<file path="config.mk">
export PLATFORM = asap7
export DESIGN_NAME = uart_mmio_bridge
export DESIGN_NICKNAME = d
export VERILOG_FILES = /design/src/rtl/uart_mmio_bridge.sv
export SDC_FILE = /design/constraint.sdc
export NUM_CORES = 1
export LEC_CHECK = 0
export BUFFER_PORTS_ARGS = -buffer_cell BUFx2_ASAP7_75t_R
export CAP_MARGIN = 20
export CORE_MARGIN = 1.5
export CORE_UTILIZATION = 61
export CORNER = TC
export CTS_CLUSTER_DIAMETER = 15
export DETAILED_ROUTE_END_ITERATION = 10
export GPL_TIMING_DRIVEN = 0
export HOLD_SLACK_MARGIN = 6.0
export PLACE_DENSITY = 0.92
export SLEW_MARGIN = 40
export SYNTH_ARGS = -nofsm -noshare
export SYNTH_HDL_FRONTEND = slang
export SYNTH_SLANG_ARGS = --single-unit
export TNS_END_PERCENT = 1
</file>
<file path="constraint.sdc">
# times in ps, capacitances in fF
create_clock -name clk -period 440 [get_ports clk]
set_input_delay 66 -clock clk [delete_from_list [all_inputs] [get_ports clk]]
set_output_delay 66 -clock clk [all_outputs]
set_load 10 [all_outputs]
</file>
<file path="src/rtl/uart_mmio_bridge.sv">
// MMIO slave bridging the CPU data port to a UART ready/valid pair: RX FIFO, TX holding
// register, sticky drop status and optional perf counters (enabled by UART_MMIO_COUNTERS_EN).
module uart_mmio_bridge #(
    parameter int RX_FIFO_DEPTH = 8
) (
    input  logic        clk,
    input  logic        rst,
    input  logic        io_en,
    input  logic        re,
    input  logic [3:0]  wea,
    input  logic [4:0]  adr,
    input  logic [31:0] wdata,
    input  logic        instr_valid,
    output logic [31:0] dout,
    output logic [7:0]  uart_tx_data,
    output logic        uart_tx_valid,
    input  logic        uart_tx_ready,
    input  logic [7:0]  uart_rx_data,
    input  logic        uart_rx_valid,
    output logic        uart_rx_ready
);

    localparam int AW = $clog2(RX_FIFO_DEPTH);

    logic [31:0] r_dout;
    logic [7:0]  r_tx_data;
    logic        r_tx_valid;
    logic        r_tx_drop;
    logic [7:0]  r_mem [RX_FIFO_DEPTH];
    logic [AW:0] r_wptr;
    logic [AW:0] r_rptr;
    logic [31:0] w_rdata;
    logic        w_load;
    logic        w_store;
    logic        w_empty;
    logic        w_full;
    logic        w_push;
    logic        w_pop;
    logic        w_tx_store;
    logic        w_status_load;
    logic        w_unused_wdata;

    assign w_load         = io_en & re;
    assign w_store        = io_en & (|wea);
    assign w_empty        = (r_wptr == r_rptr);
    // Extra pointer MSB distinguishes full from empty when the index bits match.
    assign w_full         = (r_wptr[AW] != r_rptr[AW]) && (r_wptr[AW-1:0] == r_rptr[AW-1:0]);
    assign w_push         = uart_rx_valid & ~w_full;
    assign w_pop          = w_load & (adr == 5'd1) & ~w_empty;
    assign w_tx_store     = w_store & (adr == 5'd2);
    assign w_status_load  = w_load & (adr == 5'd0);
    assign w_unused_wdata = ^wdata[31:8];

    assign dout          = r_dout;
    assign uart_tx_data  = r_tx_data;
    assign uart_tx_valid = r_tx_valid;
    assign uart_rx_ready = ~w_full;

`ifdef UART_MMIO_COUNTERS_EN
    logic [31:0] r_cyc_cnt;
    logic [31:0] r_ins_cnt;
    logic        w_cnt_clr;

    assign w_cnt_clr = w_store & (adr == 5'd6);

    // Performance counters; a clear store wins over the increment of the same cycle.
    always_ff @(posedge clk or posedge rst) begin
        if (rst) begin
            r_cyc_cnt <= 32'd0;
            r_ins_cnt <= 32'd0;
        end else if (w_cnt_clr) begin
            r_cyc_cnt <= 32'd0;
            r_ins_cnt <= 32'd0;
        end else begin
            r_cyc_cnt <= r_cyc_cnt + 32'd1;
            if (instr_valid) begin
                r_ins_cnt <= r_ins_cnt + 32'd1;
            end
        end
    end
`else
    logic w_unused_instr;
    assign w_unused_instr = instr_valid;
`endif

    // Read data mux, evaluated against pre-edge state.
    always_comb begin
        w_rdata = 32'd0;
        case (adr)
            5'd0:    w_rdata = {29'd0, r_tx_drop, ~w_empty, ~r_tx_valid};
            5'd1:    w_rdata = w_empty ? 32'd0 : {24'd0, r_mem[r_rptr[AW-1:0]]};
`ifdef UART_MMIO_COUNTERS_EN
            5'd4:    w_rdata = r_cyc_cnt;
            5'd5:    w_rdata = r_ins_cnt;
`endif
            default: w_rdata = 32'd0;
        endcase
    end

    // Registered load data, held between loads.
    always_ff @(posedge clk or posedge rst) begin
        if (rst) begin
            r_dout <= 32'd0;
        end else if (w_load) begin
            r_dout <= w_rdata;
        end
    end

    // RX FIFO pointers.
    always_ff @(posedge clk or posedge rst) begin
        if (rst) begin
            r_wptr <= '0;
            r_rptr <= '0;
        end else begin
            if (w_push) begin
                r_wptr <= r_wptr + 1'b1;
            end
            if (w_pop) begin
                r_rptr <= r_rptr + 1'b1;
            end
        end
    end

    // RX FIFO storage; contents are qualified by the pointers, so no reset is needed.
    always_ff @(posedge clk) begin
        if (w_push) begin
            r_mem[r_wptr[AW-1:0]] <= uart_rx_data;
        end
    end

    // TX holding register and sticky drop flag; a store seen while busy is dropped.
    always_ff @(posedge clk or posedge rst) begin
        if (rst) begin
            r_tx_valid <= 1'b0;
            r_tx_data  <= 8'd0;
            r_tx_drop  <= 1'b0;
        end else begin
            r_tx_drop <= (w_tx_store & r_tx_valid) | (r_tx_drop & ~w_status_load);
            if (w_tx_store && !r_tx_valid) begin
                r_tx_valid <= 1'b1;
                r_tx_data  <= wdata[7:0];
            end else if (r_tx_valid && uart_tx_ready) begin
                r_tx_valid <= 1'b0;
            end
        end
    end

endmodule

</file>
; Yosys cells after proc, flatten, opt, wreduce, memory -nomap -nowiden
; Memory sizes are Yosys's and may differ from the RTL's.
; Cells that the tools add are included.
[word_totals]
ramBits = 64
word_cells = 41
output_inout_bits = 42
mem_count = 1
ff_bits = 50
[mem_list]
columns = name, depth, word_bits, rd, rd_clocked_by_memory_dff, write_ports, line
row1 = r_mem, 8, 8, 1, 0, 1, 29  ; logic [7:0] r_mem [RX_FIFO_DEPTH];
[classes]
reduce_logical = 7
addsub = 2
muxes = 6
n_bitwise = 14
n_eq_ne = 5
[ops]
columns = cell, count
row1 = one-hot mux 8 bit (2 select lines), 1
row2 = bitwise AND 1 bit, 9
row3 = "adder 4 x 1 -> 4 bit, second input constant", 2
row4 = 2-to-1 mux 8 bit, 1
row5 = "== test 5 x 1 -> 1 bit, second input constant", 1
row6 = "== test 5 x 2 -> 1 bit, second input constant", 1
row7 = logical NOT 5 bit, 1
row8 = == test 4 bit, 1
row9 = 2-to-1 mux 1 bit, 4
row10 = inverter 1 bit, 4
row11 = OR reduction 4 bit, 1
row12 = == test 3 bit, 1
row13 = logical AND 1 bit, 3
row14 = nonzero test 2 bit, 1
row15 = logical NOT 1 bit, 1
row16 = inequality test 1 bit, 1
row17 = OR 1 bit, 1

; Depth between registers and ports, before layout
; Gate-level depths: netlist of run 1.
[logic_depth]
word_depth = 6
depth_mapped = 8
depth_no_buf = 5

; Worst setup path before layout of run 1
; No wires, ideal clock.
[synth_path]
kind = register to output
from = register r_wptr[2]
to = output port uart_rx_ready
slack_ps = 167.1
arrival_time_ps = 206.9
required_ps = 374.0
n_path_buf = 2
stages_incl_launch_ff = 6
cell_sequence = DFFASRHQNx1 > XNOR2x2 > AND4x1 > INVx2 > BUFx12f > BUFx12f
[synth_via]
elab_chain_len = 3
[synth_rtl]
columns = element, line
row1 = start: declaration, 30  ; logic [AW:0] r_wptr;
row2 = start signal: assignment, 116  ; r_wptr <= r_wptr + 1'b1;
row3 = == test 3 bit, 47  ; assign w_full = (r_wptr[AW] != r_rptr[AW]) && (r_wptr[AW-1:0] == r_rptr[AW-1:0]);
row4 = logical AND 1 bit, 47
row5 = inverter 1 bit, 57  ; assign uart_rx_ready = ~w_full;
row6 = end: declaration, 20  ; output logic uart_rx_ready
; Every way passes these cells.

; Final worst setup path of run 1
; Ends and elaborated chain as after synthesis.

==> summary.md, run 1 <==
| Metric | Value |
|---|---|
| Area Overhead vs Synth | `15.2%` |
| Antenna-violating nets left | `0` |
| Worst Setup Path Type | `reg2out` |
| RSZ-0062 raised after global routing | `false` |
| Global-route wire length before repair | `2240 um` |
| Root Buffer | `BUFx2` |
| Placeable Area | `around 110 um^2` |
| Layout net count | `700` |
| PD cells | `roughly 14000 nW/um^2` |
| Yosys cell types | `35` |
| Via/cell ratio | `about 7.0` |
| Hold Startpoint | `wdata[3]` |
| Clock sink count | `90` |
| Worst min-delay path category | `in2reg` |
| WHS Path Cells | `2` |
| GPL Wtd Cong | `between 0.6 and 0.7` |
| Die width | `roughly 13 um` |
| Clock-pin slew on the worst setup and hold paths | `45 ps` |
| Number of synthesis warnings | `1` |
| Clock skew | `7.07 ps` |
| CTS tree | `built` |
| GRT Total Usage | `0.0965` |
| Htree depth | `3` |
| Largest net degree at the start of global routing | `27` |
| Setup violators final | `0` |
| Max-cap viol count | `0` |
| Die area | `~180 um^2` |
| Routed len/inst | `roughly 2.0 um` |
| Worst-Skew Late Latency | `69 ps` |
| Pre-CTS WS | `~120 ps` |
| GRT overflow | `0` |
| CTS Buf Count | `9` |
| IO Port Bufs | `48` |
| DRC violations left | `0` |
| Crit Path Max Fanout | `10` |
| Slew margin rel. | `0.642` |
| R2r setup slk | `roughly 150 ps` |
| DRT Pass-1 Iters | `4` |
| Period utilisation layout | `0.926` |
| Max-slew violation count | `0` |
| Share of post-route cells with drive strength above 1 | `0.333` |
| Die H | `13.5 um` |
| DR iter-0 viols | `157` |
| Final WS setup | `about 33 ps` |
| Site row count | `38` |
| IO Count | `a little under 100` |
| Vias in the first global route | `4659` |
| Top FF cell, synth | `DFFHQNx1` |
| Startpoint Class | `flop` |
| Maximum VDD drop | `between 0.005 and 0.006 V` |
| Seq/Total Area, Yosys | `0.427` |
| Routed WL | `roughly 1500 um` |
| Synth Register Bits | `90` |
| Hold Vio Cnt, Final | `0` |
| FF-to-FF End | `r_rptr[0]` |
| Reg2Reg Launch Point | `r_wptr[2]` |
| Post-Syn Area per Cell | `~0.13 um^2` |
| Mapped Area | `between 60 and 70 um^2` |
| Ant. Diodes | `0` |
| Worst-margin pin slew | `between 100 and 150 ps` |
| Synth Instances | `529` |
| Fin Setup TNS | `0 ps` |
| Worst EP arrival | `between 300 and 400 ps` |
| Async S/R FF share, synth | `0.289` |
| Initial Utilization | `0.624` |
| Worst Reg-to-Reg Cells | `4` |
| Clock buffer depth | `2` |
| Lkg Pwr | `about 64 nW` |
| Max Clock Freq | `around 2.5 GHz` |
| Minimum clock period | `a little over 400 ps` |
| HPWL after DPL | `1100 um` |
| CP Data Required Time | `around 370 ps` |
| DR vias | `about 5000` |
| Worst Setup End Kind | `output pin` |
| WHS Endpoint | `uart_tx_data[3]` |
| Outcome | `completed` |
## flip-flops by register name (all words and copies together) (netlist names)
name,count
dout,8
r_mem,64
r_wptr,4
r_rptr,4
r_tx_drop,1
uart_tx_data,8
uart_tx_valid,1
## cell type report
type                            instances  area, um^2
Buffer                                 54        4.75
Clock buffer                           12        1.37
Clock inverter                          4       0.379
Fill cell                             513        30.0
Inverter                               91        4.01
Multi-Input combinational cell        292        29.4
Sequential cell                        90        28.5
Tap cell                               76        2.22
Tie cell                               50        2.19
Timing Repair Buffer                   56        4.08
## cells in the mapped netlist, types with 2 or more instances
master	instances	area [um^2]
NAND2x2	6	0.875
OR3x1	33	2.89
BUFx6f	5	0.729
NOR2x1	6	0.525
XNOR2x1	2	0.350
OR5x1	2	0.233
AND4x1	9	0.919
OR4x1	6	0.612
INVx1	90	3.94
BUFx3	5	0.437
OA211x2	30	3.50
OR2x2	8	0.700
BUFx2	42	3.06
AND2x2	4	0.350
BUFx12f	2	0.525
XNOR2x2	7	1.12
XOR2x2	2	0.321
AO32x1	5	0.583
AO22x1	2	0.262
NAND2x1	32	2.80
OA21x2	27	2.76
NOR3x1	2	0.321
AO31x2	2	0.467
AND3x1	48	4.20
DFFASRHQNx1	26	9.86
OAI22x1	3	0.437
DFFHQNx1	64	18.7
AO21x1	52	4.55
## cell families (layout without fill, tap and decap cells)
group	count (synthesis)	after routing	synth area share
AOI/OAI and AO/OA	123	123	0.193
xor gates and xnor gates	11	11	0.0269
buffers and inverters	145	217	0.131
DFF	90	90	0.427
other	2	50	0.00131
and+or+nand+nor	158	158	0.220
## repair_timing
action / CTS / global route
gates resized for setup: 0 / 0
setup buffers: 0 / 0
hold endpoints to repair: 1 / 7
hold buffers: 1 / 7
## critical path, stage by stage (launching register included)
cell and delay, ps:
DFFASRHQNx1 88, XNOR2x2 40, AND4x1 40, INVx2 16, BUFx12f 25, BUFx12f 22
BUFx2 35
## metrics by stage
stage / std cells / hold slack (ps) / power, mW / util / cell area [um^2]
floorplan: 577 / 62.1 / 0.880 / - / 68.8
global placement: 701 / 64.5 / 0.938 / 0.697 / 74.5
detailed placement: 701 / 65.1 / 0.949 / 0.697 / 74.5
CTS: 718 / 8.92 / 1.09 / 0.714 / 76.4
global route: 725 / 7.41 / 1.12 / 0.719 / 76.9
finish: 725 / 11.9 / 1.09 / 0.719 / 76.9
## where the power goes
part	switching [mW]	total [mW]	internal, mW
logic	0.265	0.499	0.234
registers	0.0505	0.446	0.396
clock network	0.0850	0.145	0.0602
## worst max-delay path by stage
stage	startpoint	cells past startpoint	endpoint
2_1_floorplan	r_wptr[2]	5	uart_rx_ready
3_3_place_gp	r_rptr[1]	6	uart_rx_ready
3_5_place_dp	r_wptr[2]	6	uart_rx_ready
4_1_cts	r_wptr[2]	6	uart_rx_ready
5_1_grt	r_wptr[2]	6	uart_rx_ready
6_report	r_wptr[2]	6	uart_rx_ready
## per-layer routing
| metal | part of all wire | routed length, um | track usage | vias to the layer above |
|---|---|---|---|---|
| M7 | 0 | 0 | 0 | - |
| M6 | 0 | 0 | 0 | 0 |
| M5 | 0.029 | 42 | 0.0262 | 0 |
| M4 | 0.13 | 198 | 0.0257 | 48 |
| M3 | 0.49 | 713 | 0.199 | 458 |
| M2 | 0.35 | 515 | 0.217 | 2624 |
| M1 | - | - | - | 1915 |
## cells in the final DEF (no fill, tap or decap), types with 6 or more instances in the layout
cell type | Yosys | final
DFFASRHQNx1 | 26 | 26
XNOR2x2 | 7 | 7
AO21x1 | 52 | 52
NAND2x1 | 32 | 32
AND4x1 | 9 | 9
INVx1 | 90 | 89
TIEHIx1 | 1 | 26
TIELOx1 | 1 | 24
OA21x2 | 27 | 27
OA211x2 | 30 | 30
NAND2x2 | 6 | 6
OR3x1 | 33 | 33
OR2x2 | 8 | 8
AND3x1 | 48 | 48
NOR2x1 | 6 | 6
DFFHQNx1 | 64 | 64
OR4x1 | 6 | 6
BUFx2 | 42 | 108
No activity file was read; power rests on OpenSTA's default activity.
==> run 2, diff against run 1 <==
- CORE_UTILIZATION: 61 -> 58
- CTS_BUF_LIST: not set -> BUFx2_ASAP7_75t_R BUFx4_ASAP7_75t_R BUFx8_ASAP7_75t_R
- PLACE_DENSITY: 0.92 -> 0.89
- clock period: 440 -> 410 ps (I/O delays scaled with it)
==> run 2 against run 1 <==
Sequential power up 7.4%. Hold slack better by 5.5 ps. Largest power group unchanged. Highest routed layer unchanged. Critical path type unchanged. Largest cell class unchanged. Sequential share of layout area up 0.30 points. Critical endpoint unchanged. Worst setup slack worse by 18 ps. Via count down 3.1%. Count of clock-buffer cells in the layout unchanged.
==> summary.md, run 2 (same netlist as run 1, synthesis figures left out) <==
| Metric | Value |
|---|---|
| Outcome | `completed` |
| Gates resized, CTS repair | `0` |
| Lkg Pwr | `~63 nW` |
| R2r setup slk | `about 130 ps` |
| Setup violators final | `0` |
| Fillers | `between 500 and 600` |
| WHS Endpoint | `uart_tx_data[0]` |
| Site row count | `39` |
| Hold-fix buffers, CTS | `1` |
| Area Overhead vs Synth | `14.3%` |
| Layout net count | `around 700` |
| HPWL after DPL | `1070 um` |
| Maximum VDD drop | `0.00606 V` |
| RSZ-0062 raised after global routing | `false` |
| GRT Total Usage | `0.0919` |
| Die width | `about 14 um` |
| Hold Slack | `about 17 ps` |
| Global-route wire length before repair | `2250 um` |
| Crit Path Max Fanout | `10` |
| Routed len/inst | `approximately 2.0 um` |
| FF-to-FF End | `r_wptr[3]` |
| Worst-margin pin slew | `between 100 and 150 ps` |
| Post-CTS setup buffers | `0` |
| Initial Utilization | `0.593` |
| Placeable Area | `between 100 and 150 um^2` |
| Die H | `around 14 um` |
| DR vias | `approximately 4900` |
| Antenna-violating nets left | `0` |
| Clock sink count | `90` |
| Share of post-route cells with drive strength above 1 | `0.326` |
| Clock-pin slew on the worst setup and hold paths | `approximately 25 ps` |
| Largest net degree at the start of global routing | `27` |
| CTS Buf Count | `9` |
| Utilization after layout | `0.677` |
| Minimum clock period | `just under 400 ps` |
| Root Buffer | `BUFx4` |
| Slew margin rel. | `0.648` |
| Htree depth | `3` |
| WHS Path Cells | `2` |
| Worst Reg-to-Reg Cells | `5` |
| Period utilisation layout | `0.963` |
| Max-slew violation count | `0` |
| Worst Setup Path Type | `reg2out` |
| Final WS setup | `around 15 ps` |
| Fin Setup TNS | `0 ps` |
| Clock skew | `about 4.9 ps` |
| Routed WL | `1440 um` |
| Die area | `188 um^2` |
| Pre-CTS WS | `about 89 ps` |
| DR iter-0 viols | `between 100 and 150` |
| Worst min-delay path category | `in2reg` |
| GRT overflow | `0` |
| Clock buffer depth | `2` |
| DRC violations left | `0` |
| Max Clock Freq | `2.53 GHz` |
| Ant. Diodes | `0` |
| DRT Pass-1 Iters | `4` |
| Reg2Reg Launch Point | `r_wptr[2]` |
| GPL Wtd Cong | `about 0.6` |
| Worst-Skew Late Latency | `~66 ps` |
| Startpoint Class | `flop` |
| IO Count | `98` |
| CTS tree | `built` |
| CP Data Required Time | `349 ps` |
| PD cells | `between 15000 and 20000 nW/um^2` |
| IO Port Bufs | `48` |
| Commonest non-fill, non-tap cell in the layout | `BUFx2` |
| Max-cap viol count | `0` |
| Commonest non-fill, non-tap cells in the layout | `BUFx2 (93), INVx1 (89), DFFHQNx1 (64), AO21x1 (52), AND3x1 (48)` |
| Hold Vio Cnt, Final | `0` |
| Via/cell ratio | `about 6.8` |
| Max reg flops | `64` |
| Vias in the first global route | `roughly 4400` |
| Worst Setup End Kind | `output pin` |
| Hold Startpoint | `wdata[0]` |
| Power Total | `1.16 mW` |
| Worst EP arrival | `between 300 and 400 ps` |
[run 2: changes by cell type in the layout (fill, tap and decap cells not counted), moves of 3 or more]
cell and delta:
INVx4 +3, BUFx2 -15, BUFx4 +9, INVx5 -3
[run 2: worst max-delay path by stage]
| stage | startpoint | endpoint | cells past startpoint |
|---|---|---|---|
| finish | r_wptr[2] | uart_rx_ready | 6 |
| global placement | r_wptr[2] | uart_rx_ready | 6 |
| CTS | r_wptr[2] | uart_rx_ready | 6 |
| floorplan | r_wptr[2] | uart_rx_ready | 5 |
| detailed placement | r_wptr[2] | uart_rx_ready | 6 |
| global route | r_wptr[2] | uart_rx_ready | 6 |
[run 2: report_power, final]
| part | internal, mW | switching (mW) | leakage [nW] |
|---|---|---|---|
| Sequential | 0.426 | 0.0529 | 18.9 |
| Clock | 0.0570 | 0.0872 | 1.83 |
| Combinational | 0.250 | 0.284 | 42.7 |
| Total | 0.733 | 0.424 | 63.4 |
[run 2: layout make-up]
type,instances,area [um^2],share of cell area
plain buffers,54,4.75,0.0623
clock buffers,12,1.24,0.0163
inverters,91,4.01,0.0526
multi-input cells,292,29.4,0.385
flip-flops and latches,90,28.5,0.374
tie cells,50,2.19,0.0287
clock inverters,4,0.335,0.00440
repair buffers,49,3.57,0.0468
well taps,78,2.27,0.0298
[run 2: per-stage QoR]
stage,instances,instance area [um^2]
CTS,720,76.3
finish,720,76.3
detailed placement,703,74.6
global route,720,76.3
floorplan,577,68.8
global placement,703,74.6
[run 2: worst max-delay path, stage by stage, from the launching register on]
cell and delay (ps):
DFFASRHQNx1 82, XNOR2x2 40, AND4x1 40, INVx2 16, BUFx12f 25, BUFx12f 23, BUFx2 35
[run 2: routing by layer]
| metal | routed length (um) | GRT usage | vias up |
|---|---|---|---|
| M1 | - | - | 1899 |
| M2 | 518 | 0.216 | 2544 |
| M3 | 665 | 0.176 | 394 |
| M4 | 202 | 0.0260 | 54 |
| M5 | 56 | 0.0318 | 0 |
| M6 | 0 | 0 | 0 |
| M7 | 0 | 0 | - |
==> run 3, diff against run 2 <==
- CORE_UTILIZATION: 58 -> 30
- PLACE_DENSITY: 0.89 -> 0.55
- SLEW_MARGIN: 40 -> not set
- clock period: 410 -> 440 ps (I/O delays scaled with it)
==> run 3 against run 2 <==
Wire length is 12% higher. Core utilization down 32 points. Hold slack gained 3.7 ps. Cell area up 1.4%. Via count shrank 1.4%. Non-clock buffer count stayed put. Clock power rose by 3%. First-iteration DRC count down 7.2%. Sequential power shrank 6.7%. Global-route usage down 3.1 points. Clock skew grew 0.070 ps. Largest cell class unchanged.
==> summary.md, run 3 (same netlist as run 1, synthesis figures left out) <==
| Metric | Value |
|---|---|
| Via/cell ratio | `around 6.4` |
| IO Port Bufs | `48` |
| Max Clock Freq | `around 2.5 GHz` |
| Clock buffer depth | `2` |
| CTS tree | `built` |
| Setup violators final | `0` |
| Clock-pin slew on the worst setup and hold paths | `between 20 and 25 ps` |
| Period utilisation layout | `0.920` |
| Utilization after layout | `0.357` |
| Maximum VDD drop | `roughly 0.0024 V` |
| DR iter-0 viols | `a little over 100` |
| PD cells | `between 10000 and 15000 nW/um^2` |
| Htree depth | `3` |
| Hold Startpoint | `wdata[3]` |
| Area Overhead vs Synth | `15.9%` |
| Ant. Diodes | `0` |
| Placeable Area | `between 200 and 250 um^2` |
| Worst-Skew Late Latency | `66 ps` |
| Max-slew violation count | `0` |
| Worst-margin pin slew | `between 200 and 250 ps` |
| Die width | `roughly 18 um` |
| CP Data Required Time | `roughly 370 ps` |
| Critical Path Source | `r_rptr[1]` |
| Routed len/inst | `2.16 um` |
| DR vias | `around 4800` |
| Die area | `around 320 um^2` |
| Initial Utilization | `0.308` |
| M4 wire length | `151 um` |
| IO Count | `98` |
| Power Total | `about 1.1 mW` |
| Worst EP arrival | `roughly 340 ps` |
| RSZ-0062 raised after global routing | `false` |
| M3 routed WL | `about 740 um` |
| Commonest non-fill, non-tap cell in the layout | `BUFx2` |
| Outcome | `completed` |
| Max reg flops | `64` |
| DRC violations left | `0` |
| M2 wire length | `699 um` |
| HPWL after DPL | `1200 um` |
| Lkg Pwr | `approximately 64 nW` |
| DRT Pass-1 Iters | `4` |
| Site row count | `54` |
| CTS Buf Count | `9` |
| GRT Total Usage | `0.0610` |
| Die H | `roughly 18 um` |
| Layout net count | `slightly below 700` |
| Hold Vio Cnt, Final | `0` |
| Worst min-delay path category | `in2reg` |
| Vias in the first global route | `between 4000 and 5000` |
| Slew margin rel. | `0.295` |
| Reg2Reg Launch Point | `r_rptr[1]` |
| Antenna-violating nets left | `0` |
| Commonest non-fill, non-tap cells in the layout | `BUFx2 (92), INVx1 (90), DFFHQNx1 (64), AO21x1 (52), AND3x1 (48)` |
| Post-CTS setup buffers | `0` |
| Startpoint Class | `flop` |
| Clock sink count | `90` |
| Root Buffer | `BUFx4` |
| Clock skew | `between 4 and 5 ps` |
| Largest net degree at the start of global routing | `27` |
| GPL Wtd Cong | `about 0.57` |
| Finished Layout Cells | `750` |
| Routed WL | `1620 um` |
| Worst Setup Path Type | `reg2out` |
| Share of post-route cells with drive strength above 1 | `0.324` |
| Minimum clock period | `between 400 and 500 ps` |
| Max-cap viol count | `0` |
| Placed cells | `733` |
| Worst Setup End Kind | `output pin` |
| Crit Path Max Fanout | `10` |
| Fin Setup TNS | `0 ps` |
| Global-route wire length before repair | `2430 um` |
| GRT overflow | `0` |
[run 3: cell type report]
class,instances,area (um^2)
plain buffers,54,4.75
clock buffers,13,1.52
clock inverters,3,0.262
fillers,1073,139
inverters,91,3.99
multi-input cells,292,29.4
flip-flops and latches,90,28.5
well taps,108,3.15
tie cells,50,2.19
repair buffers,49,3.57
[run 3: power breakdown]
part / total, mW / internal [mW] / leakage (nW) / switching, mW
Clock: 0.148 / 0.0653 / 2.17 / 0.0822
Sequential: 0.447 / 0.397 / 18.9 / 0.0494
Combinational: 0.499 / 0.233 / 42.7 / 0.266
Total: 1.09 / 0.696 / 63.8 / 0.398
[run 3: worst paths after layout]
check,end,slack (ps),cells after the start
max,uart_rx_ready,35,6
min,uart_tx_data[3],21,2
max reg2reg,r_mem[4][7],157,7
min reg2reg,r_mem[5][7],65,2
max in group asynchronous,uart_tx_data[3],347,2
min in group asynchronous,uart_tx_data[4],52,2
[run 3: per-stage QoR]
step           area (um^2)  worst slack [ps]  hold slack (ps)
5_1_grt               77.3              21.3             15.6
6_report              77.3              35.4             21.1
4_1_cts               77.3              35.1             18.5
3_5_place_dp          75.5               113             65.0
3_3_place_gp          75.5               118             64.9
2_1_floorplan         68.8               167             62.1
[run 3: what timing repair did]
item,4_1_cts,5_1_grt
hold buffers,1,0
hold endpoints to repair,1,0
gates resized for setup,0,0
[run 3: critical path, stage by stage (launching register included)]
cell and delay (ps):
DFFASRHQNx1 83, XNOR2x1 35, AND4x1 46, INVx2 17, BUFx12f 24, BUFx12f 24
BUFx2 36
[run 3: layer usage]
layer / global-route usage / vias to the layer above / share of wire
M1: - / 1900 / -
M2: 0.147 / 2621 / 0.43
M3: 0.114 / 263 / 0.45
M4: 0.0231 / 36 / 0.093
M5: 0.0130 / 2 / 0.020
M6: 0 / 0 / 0
M7: 0 / - / 0
